**config.mk**
```make
export PLATFORM = ihp-sg13g2
export DESIGN_NAME = approx_add_pipe
export DESIGN_NICKNAME = d
export VERILOG_FILES = /design/src/rtl/approx_pkg.sv /design/src/rtl/approx_loa_adder.sv /design/src/rtl/approx_add_pipe.sv
export SDC_FILE = /design/constraint.sdc
export NUM_CORES = 1
export LEC_CHECK = 0
export ABC_CLOCK_PERIOD_IN_PS = 4700
export BUFFER_PORTS_ARGS = -buffer_cell sg13g2_buf_2
export CORE_ASPECT_RATIO = 1.25
export CORE_MARGIN = 20
export CORE_UTILIZATION = 65
export CTS_BUF_LIST = sg13g2_buf_2
export CTS_CLUSTER_DIAMETER = 40
export DETAILED_ROUTE_END_ITERATION = 12
export GPL_ROUTABILITY_DRIVEN = 0
export HOLD_SLACK_MARGIN = 0.08
export PLACE_DENSITY = 0.89
export SLEW_MARGIN = 20
export SYNTH_ARGS = -nofsm -noshare
export SYNTH_HDL_FRONTEND = slang
export SYNTH_SLANG_ARGS = --single-unit
```
**constraint.sdc**
```tcl
create_clock -name clk -period 4.7 [get_ports clk]
set_clock_uncertainty 0.1 [all_clocks]
set_input_delay 0 -clock clk [delete_from_list [all_inputs] [get_ports clk]]
set_output_delay 0 -clock clk [all_outputs]
set_load 0.01 [all_outputs]
```
**src/rtl/approx_pkg.sv**
```systemverilog
// Shared encodings for the approximate arithmetic units.
package approx_pkg;

  localparam int OP_W = 2;

  localparam logic [OP_W-1:0] OP_ADD = 2'b00;
  localparam logic [OP_W-1:0] OP_ACC = 2'b01;
  localparam logic [OP_W-1:0] OP_CLR = 2'b10;
  // 2'b11 is reserved and decodes as OP_ADD wherever it is seen.

endpackage

```
**src/rtl/approx_loa_adder.sv**
```systemverilog
// Lower-part-OR approximate adder. Bits below k use an OR cell; bits k and up are an exact
// ripple adder whose carry-in is the AND of the top approximate bit pair.
module approx_loa_adder #(
  parameter int WIDTH      = 16,
  parameter int MAX_APPROX = 8,
  localparam int KW        = $clog2(MAX_APPROX + 1)
) (
  input  logic [WIDTH-1:0] x,
  input  logic [WIDTH-1:0] y,
  input  logic [KW-1:0]    k,
  output logic [WIDTH-1:0] s,
  output logic             cout
);

  logic [WIDTH-1:0] mask;
  logic [WIDTH:0]   c;

  // Per-bit selector: 1 marks an approximate (OR) cell.
  always_comb begin
    mask = '0;
    for (int i = 0; i < WIDTH; i++) begin
      mask[i] = (i < int'(k));
    end
  end

  // Bit-serial sum. In the OR region the carry only matters at bit k-1, where it feeds the
  // exact part; lower carries are overwritten before they are consumed.
  always_comb begin
    s    = '0;
    c    = '0;
    for (int i = 0; i < WIDTH; i++) begin
      if (mask[i]) begin
        s[i]   = x[i] | y[i];
        c[i+1] = x[i] & y[i];
      end else begin
        s[i]   = x[i] ^ y[i] ^ c[i];
        c[i+1] = (x[i] & y[i]) | (c[i] & (x[i] ^ y[i]));
      end
    end
    cout = c[WIDTH];
  end

endmodule

```
**src/rtl/approx_add_pipe.sv**
```systemverilog
// Two-stage valid/ready approximate adder/accumulator. S1 captures op, operands and the level
// in force at accept time; S2 computes and registers the result and owns the accumulator.
module approx_add_pipe
  import approx_pkg::*;
#(
  parameter int WIDTH      = 16,
  parameter int MAX_APPROX = 8,
  localparam int KW        = $clog2(MAX_APPROX + 1)
) (
  input  logic             clk,
  input  logic             rst,
  input  logic             cfg_we,
  input  logic [KW-1:0]    cfg_k,
  input  logic             in_valid,
  output logic             in_ready,
  input  logic [OP_W-1:0]  in_op,
  input  logic [WIDTH-1:0] in_a,
  input  logic [WIDTH-1:0] in_b,
  output logic             out_valid,
  input  logic             out_ready,
  output logic [WIDTH-1:0] out_sum,
  output logic             out_cout
);

  localparam logic [KW-1:0] KMAX = KW'(MAX_APPROX);

  logic [KW-1:0]    k_q;
  logic             s1_valid;
  logic [OP_W-1:0]  s1_op;
  logic [WIDTH-1:0] s1_a;
  logic [WIDTH-1:0] s1_b;
  logic [KW-1:0]    s1_k;
  logic [WIDTH-1:0] acc_q;

  logic             adv1;
  logic             adv2;
  logic [WIDTH-1:0] add_x;
  logic [WIDTH-1:0] add_y;
  logic [WIDTH-1:0] add_s;
  logic             add_cout;
  logic [WIDTH-1:0] res_sum;
  logic             res_cout;

  // Pipeline advance: a stage moves when it is empty or the stage after it moves.
  always_comb begin
    adv2     = ~out_valid | out_ready;
    adv1     = ~s1_valid | adv2;
    in_ready = adv1;
  end

  // Level register; oversize requests clamp to the largest supported level.
  always_ff @(posedge clk) begin
    if (rst) begin
      k_q <= '0;
    end else if (cfg_we) begin
      k_q <= (cfg_k > KMAX) ? KMAX : cfg_k;
    end
  end

  // Stage 1: capture the accepted beat together with the level sampled at accept time.
  always_ff @(posedge clk) begin
    if (rst) begin
      s1_valid <= 1'b0;
      s1_op    <= OP_ADD;
      s1_a     <= '0;
      s1_b     <= '0;
      s1_k     <= '0;
    end else if (adv1) begin
      s1_valid <= in_valid;
      if (in_valid) begin
        s1_op <= in_op;
        s1_a  <= in_a;
        s1_b  <= in_b;
        s1_k  <= k_q;
      end
    end
  end

  // Operand select: ACC adds operand A onto the accumulator, everything else adds A and B.
  always_comb begin
    add_x = s1_a;
    add_y = s1_b;
    if (s1_op == OP_ACC) begin
      add_x = acc_q;
      add_y = s1_a;
    end
  end

  approx_loa_adder #(
    .WIDTH      (WIDTH),
    .MAX_APPROX (MAX_APPROX)
  ) u_adder (
    .x    (add_x),
    .y    (add_y),
    .k    (s1_k),
    .s    (add_s),
    .cout (add_cout)
  );

  // CLR forces a zero result beat.
  always_comb begin
    res_sum  = add_s;
    res_cout = add_cout;
    if (s1_op == OP_CLR) begin
      res_sum  = '0;
      res_cout = 1'b0;
    end
  end

  // Stage 2: result registers and accumulator, updated only on the S1->S2 transfer so that
  // back-to-back ACC beats see the freshly written accumulator.
  always_ff @(posedge clk) begin
    if (rst) begin
      out_valid <= 1'b0;
      out_sum   <= '0;
      out_cout  <= 1'b0;
      acc_q     <= '0;
    end else if (adv2) begin
      out_valid <= s1_valid;
      if (s1_valid) begin
        out_sum  <= res_sum;
        out_cout <= res_cout;
        if (s1_op == OP_ACC) begin
          acc_q <= add_s;
        end else if (s1_op == OP_CLR) begin
          acc_q <= '0;
        end
      end
    end
  end

endmodule

```
# Yosys cells after proc, flatten, opt, wreduce, memory -nomap -nowiden
# Cells that the tools add are included.
[classes] n_lt_le_gt_ge=16 n_eq_ne=2 mux=36 bitwise_logic=96 n_reduce_logical=4
[ops] cell="$mux W16" n=5
[ops] cell="$or A1 B1 Y1" n=32
[ops] cell="$and A1 B1 Y1" n=31
[ops] cell="$xor A1 B1 Y1" n=31
[ops] cell="$mux W1" n=30
[ops] cell="$lt A4 B4 Y1 const A" n=7
[ops] cell="$lt A3 B4 Y1 const A" n=4
[ops] cell="$lt A1 B4 Y1 const A" n=2
[ops] cell="$lt A2 B4 Y1 const A" n=2
[ops] cell="$gt A4 B4 Y1 const B" n=1
[ops] cell="$mux W4" n=1
[ops] cell="$reduce_and A2 Y1" n=2
[ops] cell="$reduce_and A3 Y1" n=1
[ops] cell="$eq A2 B1 Y1 const B" n=1
[ops] cell="$eq A2 B2 Y1 const B" n=1
[ops] cell="$not A1 Y1" n=2
[ops] cell="$reduce_bool A2 Y1" n=1
[totals] reg_bits=77 input_bits=43 output_inout_bits=19 wordCells=164

# Logic depth before layout (Yosys ltp)
# Gate-level depths: netlist of the first run.
[logic_depth] depth_word=48 ltp_mapped=16 ltp_nobuf=11

# By module
# A second synthesis of the first run with hierarchy kept.
[unflattened] hier_cells=604 hier_area_um2=8657.9
[modules_own_cells] module="approx_add_pipe" instances=1 cells_each=397 area_each_um2=6647.8 seq_area_each_um2=3772.1
[modules_own_cells] module="approx_loa_adder" instances=1 cells_each=207 area_each_um2=2010.1 seq_area_each_um2=0.0

# Least setup slack after synthesis of the first run
# Ideal clock, no wire load.
[synth_timing] path_type="reg-to-reg" start="reg s1_op[0]" end="reg acc_q[10]" setup_time_ps=127 arrival_time_ps=1904 required_time_ps=4473 slack_ps=2569 path_stages_with_launch=16 n_path_buf=4 synth_period_minus_slack_ps=2131 cell_sequence="dfrbpq_1 buf_16 nor2b_2 buf_8 mux2_2 o21ai_1 a221oi_1 buf_4 nand3_1 and3_1 or2_1 buf_1 mux2_1 and4_1 o21ai_1 o21ai_1"
[synth_via] elab_chain_len=33 elab_cells_between_ends=57 classes_between="eq/ne (2); mux (13); bitwise (40); reduce/logical (2)"
[synth_rtl] item="from (decl)" line_no="approx_add_pipe.sv:29" rtl="logic [OP_W-1:0] s1_op;"
[synth_rtl] item="from (signal assigned)" line_no="approx_add_pipe.sv:71" rtl="s1_op <= in_op;"
[synth_rtl] item="$eq A2 B1 Y1" line_no="approx_add_pipe.sv:83, approx_add_pipe.sv:123"
[synth_rtl] item="$mux W16" line_no="approx_add_pipe.sv:83" rtl="if (s1_op == OP_ACC) begin"
[synth_rtl] item="$and A1 B1 Y1 or $xor A1 B1 Y1 (tied branches)" line_no="approx_loa_adder.sv:34, approx_loa_adder.sv:37"
[synth_rtl] item="$and A1 B1 Y1" line_no="approx_loa_adder.sv:37" rtl="c[i+1] = (x[i] & y[i]) | (c[i] & (x[i] ^ y[i]));"
[synth_rtl] item="$or A1 B1 Y1" line_no="approx_loa_adder.sv:37"
[synth_rtl] item="$mux W1" line_no="approx_loa_adder.sv:32" rtl="if (mask[i]) begin"
[synth_rtl] item="$and A1 B1 Y1" line_no="approx_loa_adder.sv:37"
[synth_rtl] item="$or A1 B1 Y1" line_no="approx_loa_adder.sv:37"
[synth_rtl] item="[17 not listed]"
[synth_rtl] item="$or A1 B1 Y1" line_no="approx_loa_adder.sv:37"
[synth_rtl] item="$mux W1" line_no="approx_loa_adder.sv:32"
[synth_rtl] item="$and A1 B1 Y1" line_no="approx_loa_adder.sv:37"
[synth_rtl] item="$or A1 B1 Y1" line_no="approx_loa_adder.sv:37"
[synth_rtl] item="$mux W1" line_no="approx_loa_adder.sv:32"
[synth_rtl] item="$xor A1 B1 Y1" line_no="approx_loa_adder.sv:36" rtl="s[i] = x[i] ^ y[i] ^ c[i];"
[synth_rtl] item="$mux W1" line_no="approx_loa_adder.sv:32"
[synth_rtl] item="$mux W16" line_no="approx_add_pipe.sv:123" rtl="if (s1_op == OP_ACC) begin"
[synth_rtl] item="to (signal assigned)" line_no="approx_add_pipe.sv:124" rtl="acc_q <= add_s;"
[synth_rtl] item="to (decl)" line_no="approx_add_pipe.sv:33" rtl="logic [WIDTH-1:0] acc_q;"
# Several ways; a longest one is shown, not always the timed one.
# A chain may end at the register's enable or synchronous reset.

# Final worst setup path of the first run
[layout_timing] start="reg s1_op[0]" end="reg acc_q[14]"
[layout_via] elab_chain_len=45 elab_cells_between_ends=77 classes_between="eq/ne (2); mux (17); bitwise (56); reduce/logical (2)"
[layout_rtl] item="$eq A2 B1 Y1" line_no="approx_add_pipe.sv:83, approx_add_pipe.sv:123"
[layout_rtl] item="$mux W16" line_no="approx_add_pipe.sv:83"
[layout_rtl] item="$and A1 B1 Y1 or $xor A1 B1 Y1 (tied branches)" line_no="approx_loa_adder.sv:34, approx_loa_adder.sv:37"
[layout_rtl] item="$and A1 B1 Y1" line_no="approx_loa_adder.sv:37"
[layout_rtl] item="$or A1 B1 Y1" line_no="approx_loa_adder.sv:37"
[layout_rtl] item="$mux W1" line_no="approx_loa_adder.sv:32"
[layout_rtl] item="$and A1 B1 Y1" line_no="approx_loa_adder.sv:37"
[layout_rtl] item="$or A1 B1 Y1" line_no="approx_loa_adder.sv:37"
[layout_rtl] item="[29 not listed]"
[layout_rtl] item="$or A1 B1 Y1" line_no="approx_loa_adder.sv:37"
[layout_rtl] item="$mux W1" line_no="approx_loa_adder.sv:32"
[layout_rtl] item="$and A1 B1 Y1" line_no="approx_loa_adder.sv:37"
[layout_rtl] item="$or A1 B1 Y1" line_no="approx_loa_adder.sv:37"
[layout_rtl] item="$mux W1" line_no="approx_loa_adder.sv:32"
[layout_rtl] item="$xor A1 B1 Y1" line_no="approx_loa_adder.sv:36"
[layout_rtl] item="$mux W1" line_no="approx_loa_adder.sv:32"
[layout_rtl] item="$mux W16" line_no="approx_add_pipe.sv:123"
# Several ways; a longest one is shown, not always the timed one.

==> flow_metrics.env, run 1 <==
export IMPL_worstPathRequired_ns=4.81
export IMPL_critPathKind="reg2reg"
export IMPL_synth_compound_area_share_pct=18.4
export IMPL_rsz0062_at_grt="false"
export IMPL_hold_buffers=63
export IMPL_track_usage_pct=12.1
export IMPL_ys_ff_latch=77
export IMPL_hold_depth=4
export IMPL_drive_gt1_share_pct=10.9
export IMPL_finalCritPeriodShare_pct=65.7
export IMPL_die_h_um=173
export IMPL_slew_headroom_pct=80.4
export IMPL_n_tap_cell=0
export IMPL_max_slew_worst_pin_slew_ns=0.491
export IMPL_io_buffers=61
export IMPL_worst_ep_arrival_time_ns=3.20
export IMPL_netlist_area_mm2=0.00915
export IMPL_clock_sinks=77
export IMPL_cts_resized=0
export IMPL_crit_slowest_cell="a221oi_1"
export IMPL_synthDistinctLibCells=38
export IMPL_fin_nets=899
export IMPL_overflow=0
export IMPL_synth_xor_area_share_pct=1.75
export IMPL_swShare_pct=20.1
export IMPL_cts_max_level=4
export IMPL_r2r_end="acc_q[14]$_SDFFE_PP0P_"
export IMPL_vdd_drop_max_mv=2.01
export IMPL_antenna_found_initial=0
export IMPL_crit_chain="nor2b_2 > buf_1 > mux2_2 > o21ai_1 > a221oi_1 > nand3_1 > nand4_1 > a22oi_1 > o21ai_1 > or3_1 > nand3_1 > o21ai_1"
export IMPL_comb_power_share_pct=14.0
export IMPL_cts_setup_buffers=0
export IMPL_syn_area_per_cell_um2=14.1
export IMPL_num_antenna_cells=0
export IMPL_hp_start="in_b[11]"
export IMPL_cts_tree="built"
export IMPL_clk_pin_slew_worst_paths_ns=0.09
export IMPL_setup_violations=0
export IMPL_synth_comb_area_leader="simple AND/OR/NAND/NOR gates"
export IMPL_dp_hpwl_um=15500
export IMPL_synth_flop_cell="dfrbpq_1"
export IMPL_power_density_mw_per_mm2=120
export IMPL_start_util_pct=67.4
export IMPL_grt_pass1_wl_um=34600
export IMPL_synthSimpleGateAreaFrac_pct=26.0
export IMPL_cp_max_fo=8
export IMPL_p_switching_w=0.000269
export IMPL_metal2_length_um=11600
export IMPL_power_share_clock_pct=16.7
export IMPL_report_final_slew_viol_count=0
export IMPL_grt_pass1_vias=5216
export IMPL_multiInputGateArea_mm2=0.00461
export IMPL_whs_endpoint="s1_b[11]$_SDFFE_PP0P_"
export IMPL_r2r_cells=12
export IMPL_drt_iter0_markers=521
export IMPL_die_w_um=146
export IMPL_syn_inst=647
export IMPL_finalInstanceArea_mm2=0.0112
export IMPL_violations="max-fanout violations"
export IMPL_ys_seq_area_share_pct=41.2
export IMPL_timing_reg2reg_setup_slack_ns=1.61
export IMPL_die_area_mm2=0.0252
export IMPL_antenna_left=0
export IMPL_fill_cells=531
export IMPL_critPathLaunchType="flop"
export IMPL_yosys_warnings=1
export IMPL_cts_buffers_inserted=17
export IMPL_wl_metal4_um=3120
export IMPL_dr_pass1_iters=5
export IMPL_fmax_mhz=324
export IMPL_post_route_drc_count=0
export IMPL_clkLatencyLatePin_ns=0.35
export IMPL_wl_metal3_um=7320
export IMPL_crit_top_cell="o21ai_1"
export IMPL_max_stage_delay_ns=0.45
export IMPL_wl_per_cell_um=25.7
export IMPL_regArea_mm2=0.00377
export IMPL_drv_fanout=1
export IMPL_pin_count=62
export IMPL_coreArea_mm2=0.0136
export IMPL_min_period_ns=3.09
export IMPL_setup_tns_ns=0
export IMPL_timing_rr_start="s1_op[0]$_SDFFE_PP0P_"
export IMPL_cts_root_buf="buf_2"
export IMPL_power_internal_w=0.00107
export IMPL_seqPwrFrac_pct=69.3
export IMPL_place_area_mm2=0.00994
export IMPL_grt_max_degree=17
export IMPL_clockBufferDepth=2
export IMPL_syn_to_final_growth_pct=22.1
export IMPL_max_cap_violations=0
export IMPL_drt_wl_total_um=22000
export IMPL_leakage_nw=222
export IMPL_vias=5533
export IMPL_num_rows=34
export IMPL_routed_via_density=6.46
export IMPL_maxUsedRoutingLayer="Metal5"
export IMPL_worstHoldPathType="in2reg"
export IMPL_endpoint_kind="flop"
export IMPL_synthMuxAreaShare_pct=4.33
export IMPL_finalHoldViolations=0
export IMPL_status="complete, but fails checks"
## logic make-up (layout without fill, tap and decap cells)
logic type | Yosys count | count (layout)
buffers and inverters | 79 | 213
muxes | 21 | 21
xor gates and xnor gates | 11 | 11
DFF | 77 | 77
other | 1 | 77
AOI/OAI and AO/OA | 173 | 173
and+or+nand+nor | 285 | 285
## stage by stage
stage               util [%]  setup slack, ns  std cells  power, W  hold slack (ns)
floorplan                  -             2.57        723   0.00105          0.00329
global placement        73.2             1.97        772   0.00108           0.0680
detailed placement      73.2             1.77        772   0.00109           0.0636
CTS                     82.0             1.74        855   0.00133           0.0815
global route            82.3             1.44        857   0.00138           0.0800
finish                  82.3             1.61        857   0.00134            0.116
## Yosys cell counts (5+ instances only)
master | n | area [µm²]
and2_1 | 15 | 136
xnor2_1 | 5 | 72.6
nand2_1 | 124 | 900
mux2_2 | 8 | 160
a21oi_1 | 78 | 708
xor2_1 | 6 | 87.1
nand2b_1 | 9 | 81.6
nor2b_1 | 15 | 136
and3_1 | 6 | 76.2
nand3_1 | 17 | 154
nand3b_1 | 6 | 76.2
a22oi_1 | 36 | 391
dfrbpq_1 | 77 | 3770
a221oi_1 | 7 | 102
mux2_1 | 13 | 236
nor3_1 | 17 | 154
o21ai_1 | 49 | 445
or2_1 | 6 | 54.4
buf_8 | 5 | 118
nor2_1 | 51 | 370
inv_1 | 27 | 147
nand4_1 | 5 | 54.4
buf_1 | 38 | 276
## state kept, by name (all words and copies together), names as in the netlist, 2 cells and up
register,cells
acc_q,16
k_q,4
out_sum,16
s1_a,16
s1_b,16
s1_k,4
s1_op,2
## worst max path at each step
| stage | slack (ns) | endpoint | cells past startpoint | start |
|---|---|---|---|---|
| 2_1_floorplan | 2.57 | acc_q[10]$_SDFFE_PP0P_ | 15 | s1_op[0]$_SDFFE_PP0P_ |
| 3_3_place_gp | 1.97 | out_sum[10]$_SDFFE_PP0P_ | 12 | s1_op[0]$_SDFFE_PP0P_ |
| 3_5_place_dp | 1.77 | acc_q[14]$_SDFFE_PP0P_ | 12 | s1_op[0]$_SDFFE_PP0P_ |
| 4_1_cts | 1.74 | acc_q[14]$_SDFFE_PP0P_ | 12 | s1_op[0]$_SDFFE_PP0P_ |
| 5_1_grt | 1.44 | acc_q[14]$_SDFFE_PP0P_ | 12 | s1_op[0]$_SDFFE_PP0P_ |
| 6_report | 1.61 | acc_q[14]$_SDFFE_PP0P_ | 12 | s1_op[0]$_SDFFE_PP0P_ |
## power groups by stage
| stage | sequential [W] | combinational [W] | clock, W |
|---|---|---|---|
| detailed placement | 0.000944 | 0.000145 | 0 |
| global route | 0.000928 | 0.000203 | 0.000252 |
| CTS | 0.000927 | 0.000177 | 0.000228 |
| finish | 0.000928 | 0.000187 | 0.000224 |
| global placement | 0.000943 | 0.000138 | 0 |
| floorplan | 0.000938 | 0.000110 | 0 |
## critical path: cells and delay by family (launching register included)
family                 cells  cell delay (ns)
AO/OA/AOI/OAI              5             1.08
AND/OR/NAND/NOR            5             1.07
flip-flops                 1             0.30
buffers and inverters      1             0.21
multiplexers               1             0.19
## layout make-up
class                           instances  area share (%)
Clock buffer                           17            1.38
Timing Repair Buffer                  166            17.1
Multi-Input combinational cell        490            41.3
Clock inverter                          3           0.146
Inverter                               27            1.32
Tie cell                               77            5.00
Sequential cell                        77            33.8
## placed cells by master, fill, tap and decap left out, types with 7 or more instances in the layout
master,netlist,layout
tiehi,1,77
nor2b_1,15,15
dfrbpq_1,77,77
mux2_1,13,13
nand2_1,124,124
buf_1,38,40
mux2_2,8,8
buf_2,2,78
nor3_1,17,17
dlygate4sd3_1,0,65
and2_1,15,15
nand3_1,17,17
a22oi_1,36,36
nand2b_1,9,9
inv_1,27,30
nor2_1,51,51
o21ai_1,49,49
a21oi_1,78,78
a221oi_1,7,7
## routing by layer
layer	vias up	GRT usage [%]
Metal1	2603	-
Metal5	-	0
Metal4	7	2.75
Metal2	2478	35.6
Metal3	445	13.7
(Power assumes the default switching activity.)
==> run 2: changes to the inputs <==
- ABC_AREA: unset -> 1
- ABC_CLOCK_PERIOD_IN_PS: 4700 -> 2470
- CORE_UTILIZATION: 65 -> 54
- PLACE_DENSITY: 0.89 -> 0.8
- clock period: 4.7 -> 2.47 ns (I/O delays scaled with it)
==> flow_metrics.env, run 2 <==
export IMPL_status="complete, but fails checks"
export IMPL_violations="max-fanout violations"
export IMPL_rsz0062_at_grt="true"
export IMPL_io_buffers=61
export IMPL_synthDistinctLibCells=27
export IMPL_syn_inst=560
export IMPL_pin_count=62
export IMPL_synth_area_leaders="dfrbpq_1 48%, nand2_1 11%, o21ai_1 8.9%, a21oi_1 8.8%, inv_1 3.8%"
export IMPL_syn_to_final_growth_pct=29.5
export IMPL_yosys_warnings=1
export IMPL_synth_common_cells="123 x nand2_1, 78 x o21ai_1, 77 x a21oi_1, 77 x dfrbpq_1, 55 x inv_1"
export IMPL_cts_buffers_inserted=17
export IMPL_grt_pass1_wl_um=24500
export IMPL_clkLatencyLatePin_ns=0.33
export IMPL_drt_iter0_markers=158
export IMPL_synth_most_common_cell="nand2_1"
export IMPL_ys_seq_area_share_pct=47.6
export IMPL_drt_wl_total_um=15400
export IMPL_vdd_drop_max_mv=4.46
export IMPL_max_slew_worst_pin_slew_ns=0.232
export IMPL_final_common_cell="nand2_1"
export IMPL_fin_cells=801
export IMPL_die_w_um=148
export IMPL_setup_violations=0
export IMPL_routed_via_density=5.17
export IMPL_post_route_drc_count=0
export IMPL_min_period_ns=2.41
export IMPL_report_final_slew_viol_count=0
export IMPL_worst_ep_arrival_time_ns=2.51
export IMPL_power_density_mw_per_mm2=257
export IMPL_dr_pass1_iters=4
export IMPL_critPathLaunchType="flop"
export IMPL_slew_headroom_pct=90.8
export IMPL_clk_pin_slew_worst_paths_ns=0.07
export IMPL_max_stage_delay_ns=0.27
export IMPL_cts_root_buf="buf_2"
export IMPL_start_util_pct=55.5
export IMPL_vias=4141
export IMPL_critPathKind="reg2reg"
export IMPL_metal3_usage_pct=12.4
export IMPL_n_tap_cell=0
export IMPL_endpoint_kind="flop"
export IMPL_metal2_usage_pct=21.8
export IMPL_clockBufferDepth=2
export IMPL_num_antenna_cells=0
export IMPL_crit_slowest_cell="dfrbpq_2"
export IMPL_die_h_um=175
export IMPL_track_usage_pct=8.28
export IMPL_syn_area_per_cell_um2=14.2
export IMPL_ys_ff_latch=77
export IMPL_netlist_area_mm2=0.00793
export IMPL_antenna_found_initial=0
export IMPL_worstPathRequired_ns=2.57
export IMPL_drive_gt1_share_pct=15.6
export IMPL_max_cap_violations=0
export IMPL_fin_nets=843
export IMPL_fmax_mhz=414
export IMPL_clock_sinks=77
export IMPL_metal4_usage_pct=0.0708
export IMPL_busiest_layer="Metal2"
export IMPL_wl_per_cell_um=19.3
export IMPL_final_cell_mix="123 x nand2_1, 78 x o21ai_1, 78 x buf_2"
export IMPL_synth_flop_cell="dfrbpq_1"
export IMPL_coreArea_mm2=0.0143
export IMPL_dp_cells=706
export IMPL_finalCritPeriodShare_pct=97.7
export IMPL_cp_max_fo=6
export IMPL_grt_max_degree=17
export IMPL_finalHoldViolations=0
export IMPL_leakage_nw=313
export IMPL_die_area_mm2=0.0260
export IMPL_fill_cells=691
export IMPL_report_power_total_w=0.00264
export IMPL_overflow=0
export IMPL_grt_pass1_vias=4071
export IMPL_antenna_left=0
export IMPL_yosys_area_top_type="dfrbpq_1"
export IMPL_crit_top_cell="nand2_2"
export IMPL_cts_max_level=4
export IMPL_dp_hpwl_um=11500
export IMPL_num_rows=35
export IMPL_netlist_area_leader_share_pct=47.6
export IMPL_drv_fanout=1
export IMPL_cts_tree="built"
export IMPL_worstHoldPathType="in2reg"
run 2: cell count changes after synthesis, sizes merged, moves of 18 or more:
cell   previous run  this run
buf              52        31
nor2             52        34
inv              27        60
nand2           125       147
o21ai            49        78
a22oi            36         6
mux2             21         0
run 2: layer usage:
metal,wire [µm],up-vias,share of wire [%]
Metal5,19,-,0.12
Metal4,635,3,4.1
Metal3,6430,114,42
Metal2,8350,1754,54
Metal1,-,2270,-
run 2: cells by family after synthesis:
| family | after synthesis | synth area share (%) |
|---|---|---|
| AOI/OAI and AO/OA | 164 | 19.1 |
| xor gates and xnor gates | 14 | 2.56 |
| buffers and inverters | 91 | 8.88 |
| DFF | 77 | 47.6 |
| other | 1 | 0.0915 |
| and+or+nand+nor | 213 | 21.8 |
run 2: repair_timing:
item,CTS,global route
gates resized for setup,0,7
setup buffers,0,16
endpoints found under the hold margin,64,2
hold buffers,58,1
setup endpoints to repair,0,9
run 2: power breakdown:
part	internal, W	switching (W)
Sequential	0.00176	0.0000246
Combinational	0.000198	0.000248
Clock	0.000138	0.000268
run 2: critical path, delay by kind of cell, from the launching register on:
kind	cells	cell delay [ns]
AOI/OAI and AO/OA	1	0.05
DFF	1	0.27
and+or+nand+nor	27	1.80
buffers and inverters	1	0.04
run 2: path summary, 6_finish.rpt:
kind,from,end,slack (ns),cells after the start
max,s1_k[3]$_SDFFE_PP0P_,out_cout$_SDFFE_PP0P_,0.06,29
min,in_b[6],s1_b[6]$_SDFFE_PP0P_,0.14,4
max reg2reg,s1_k[3]$_SDFFE_PP0P_,out_cout$_SDFFE_PP0P_,0.06,29
min reg2reg,s1_b[14]$_SDFFE_PP0P_,s1_b[14]$_SDFFE_PP0P_,0.20,2
run 2: layout make-up:
class                      count  area [µm²]  share of cell area, %
tie                           77         559                   5.44
sequential                    77        3780                   36.8
multi-input combinational    391        3450                   33.6
timing repair buffer         176        1940                   18.9
clock inverter                 3        16.3                  0.159
inverter                      60         372                   3.62
clock buffer                  17         154                   1.50
run 2: stage by stage:
| stage | TNS, ns | cell area [µm²] | utilization [%] | hold WS [ns] | worst slack, ns |
|---|---|---|---|---|---|
| finish | 0 | 10300 | 71.8 | 0.140 | 0.0571 |
| global route | -0.949 | 10300 | 71.8 | 0.0819 | -0.178 |
| CTS | 0 | 10100 | 70.7 | 0.102 | 0.0577 |
| detailed placement | 0 | 8990 | 62.9 | 0.0848 | 0.0871 |
| global placement | 0 | 8990 | 62.9 | 0.0817 | 0.180 |
| floorplan | 0 | 8480 | - | -0.00594 | 0.325 |
==> run 3: changes to the inputs <==
- SYNTH_HIERARCHICAL: unset -> 1
==> flow_metrics.env, run 3 <==
export IMPL_final_common_cell="nor2_1"
export IMPL_status="complete, but fails checks"
export IMPL_io_buffers=61
export IMPL_report_final_slew_viol_count=0
export IMPL_grt_pass1_wl_um=29200
export IMPL_fin_nets=892
export IMPL_synth_most_common_cell="nor2_1"
export IMPL_synth_common_cells="107 x nor2_1, 77 x dfrbpq_1, 77 x nand2_1, 63 x a21oi_1, 38 x nand3_1"
export IMPL_die_area_mm2=0.0264
export IMPL_power_density_mw_per_mm2=255
export IMPL_regArea_mm2=0.00378
export IMPL_die_w_um=149
export IMPL_die_h_um=177
export IMPL_post_route_drc_count=0
export IMPL_start_util_pct=55.9
export IMPL_cts_root_buf="buf_2"
export IMPL_fin_cells=862
export IMPL_n_tap_cell=0
export IMPL_synthDistinctLibCells=25
export IMPL_num_rows=35
export IMPL_antenna_left=0
export IMPL_wl_per_cell_um=20.7
export IMPL_grt_max_degree=17
export IMPL_clk_pin_slew_worst_paths_ns=0.08
export IMPL_drt_wl_total_um=17900
export IMPL_fin_ws_ns=-0.254
export IMPL_dp_cells=749
export IMPL_final_cell_mix="104 x nor2_1, 100 x buf_1, 95 x buf_2"
export IMPL_coreArea_mm2=0.0144
export IMPL_critPathLaunchType="flop"
export IMPL_min_period_ns=2.72
export IMPL_dr_pass1_iters=4
export IMPL_yosys_area_top_type="dfrbpq_1"
export IMPL_max_stage_delay_ns=0.20
export IMPL_cts_max_level=4
export IMPL_vias=4623
export IMPL_whs_ns=0.117
export IMPL_endpoint_kind="flop"
export IMPL_crit_top_cell="nand2_2"
export IMPL_worstPathRequired_ns=2.60
export IMPL_routed_via_density=5.36
export IMPL_max_cap_violations=0
export IMPL_violations="max-fanout violations, negative setup slack"
export IMPL_num_antenna_cells=0
export IMPL_hold_depth=4
export IMPL_netlist_area_mm2=0.00806
export IMPL_cp_max_fo=8
export IMPL_setup_violations=9
export IMPL_synth_flop_cell="dfrbpq_1"
export IMPL_vdd_drop_max_mv=9.97
export IMPL_multiInputGateArea_mm2=0.00378
export IMPL_cts_tree="built"
export IMPL_drive_gt1_share_pct=19.0
export IMPL_grt_pass1_vias=4646
export IMPL_crit_slowest_cell="dfrbpq_2"
export IMPL_cts_buffers_inserted=17
export IMPL_worstHoldPathType="in2reg"
export IMPL_syn_inst=567
export IMPL_drt_iter0_markers=310
export IMPL_cp_num_buf_inv=3
export IMPL_pin_count=62
export IMPL_dp_hpwl_um=12300
export IMPL_slew_headroom_pct=88.4
export IMPL_ys_seq_area_share_pct=46.8
export IMPL_fill_cells=645
export IMPL_overflow=0
export IMPL_critPathKind="reg2reg"
export IMPL_drv_fanout=1
export IMPL_rsz0062_at_grt="true"
export IMPL_antenna_found_initial=0
export IMPL_r2r_cells=38
export IMPL_max_slew_worst_pin_slew_ns=0.290
export IMPL_clkLatencyLatePin_ns=0.35
export IMPL_netlist_area_leader_share_pct=46.8
export IMPL_clockBufferDepth=2
export IMPL_syn_to_final_growth_pct=34.2
export IMPL_worstSetupPathDepth=38
export IMPL_syn_area_per_cell_um2=14.2
export IMPL_ys_ff_latch=77
export IMPL_track_usage_pct=9.81
export IMPL_finalHoldViolations=0
export IMPL_yosys_warnings=4
export IMPL_synth_area_leaders="dfrbpq_1 47%, nor2_1 9.6%, a21oi_1 7.1%, nand2_1 6.9%, nand3_1 4.3%"
export IMPL_crit_family="simple AND/OR/NAND/NOR gates"
export IMPL_fmax_mhz=367
export IMPL_leakage_nw=295
export IMPL_clock_sinks=77
export IMPL_worst_ep_arrival_time_ns=2.86
export IMPL_finalCritPeriodShare_pct=110
## run 3: changes by cell type after synthesis, sizes merged, moves of 17 or more
cell	delta
nor2	+85
nand3	+21
inv	-25
nor3	+36
a21oi	-17
o21ai	-54
nand2	-43
## run 3: timing repair
item,CTS,global route
endpoints found under the setup margin,4,23
hold endpoints to repair,52,1
cloned,0,0
resized for setup,6,8
hold buffers,51,1
pin swaps,7,25
setup buffers,53,7
## run 3: cell type report
cell class	count	share of cell area, %
tie	77	5.17
inverter	35	1.83
sequential	77	34.9
clock buffer	29	2.43
timing repair buffer	220	20.5
clock inverter	3	0.151
multi-input combinational	421	35.0
## run 3: final timing paths
check / start / end / slack, ns
worst max register to register: s1_op[0]$_SDFFE_PP0P_ / acc_q[15]$_SDFFE_PP0P_ / -0.25
worst min-delay path: in_b[8] / s1_b[8]$_SDFFE_PP0P_ / 0.12
worst max-delay path: s1_op[0]$_SDFFE_PP0P_ / acc_q[15]$_SDFFE_PP0P_ / -0.25
worst min register to register: out_sum[6]$_SDFFE_PP0P_ / out_sum[6]$_SDFFE_PP0P_ / 0.21
## run 3: kinds of logic (layout without fill, tap and decap cells)
group | after synthesis | count (layout) | share of synthesized area, %
other | 1 | 77 | 0.0901
AO/OA/AOI/OAI | 90 | 90 | 10.2
buffers and inverters | 68 | 287 | 6.73
multiplexers | 2 | 2 | 0.450
AND/OR/NAND/NOR | 314 | 314 | 33.0
flip-flops | 77 | 77 | 46.8
XOR/XNOR | 15 | 15 | 2.70
## run 3: stage by stage
stage               power, W  setup TNS (ns)  area [µm²]  utilization, %  setup slack, ns
floorplan            0.00208               0        8720               -          0.00176
global placement     0.00217               0        9420            65.3           0.0316
detailed placement   0.00218          -0.203        9420            65.3          -0.0888
CTS                  0.00276         -0.0901       10900            75.9          -0.0485
global route         0.00288           -4.56       10800            75.0           -0.519
finish               0.00276           -1.38       10800            75.0           -0.254
## run 3: routing by layer
layer / routed length, µm / part of all wire, % / vias to the layer above / GRT usage (%)
Metal5: 0 / 0 / - / 0
Metal4: 1130 / 6.3 / 0 / 0.820
Metal3: 6680 / 37 / 203 / 12.9
Metal1: - / - / 2395 / -
Metal2: 10100 / 56 / 2025 / 27.3
## run 3: where the power goes
| group | switching [W] | internal (W) |
|---|---|---|
| sequential | 0.0000267 | 0.00175 |
| clock | 0.000290 | 0.000229 |
| combinational | 0.000258 | 0.000206 |
## run 3: worst min-delay path, stage by stage
cell and delay, ns:
dlygate4sd3_1 0.36, buf_2 0.08, nor2_1 0.06, nor3_1 0.04
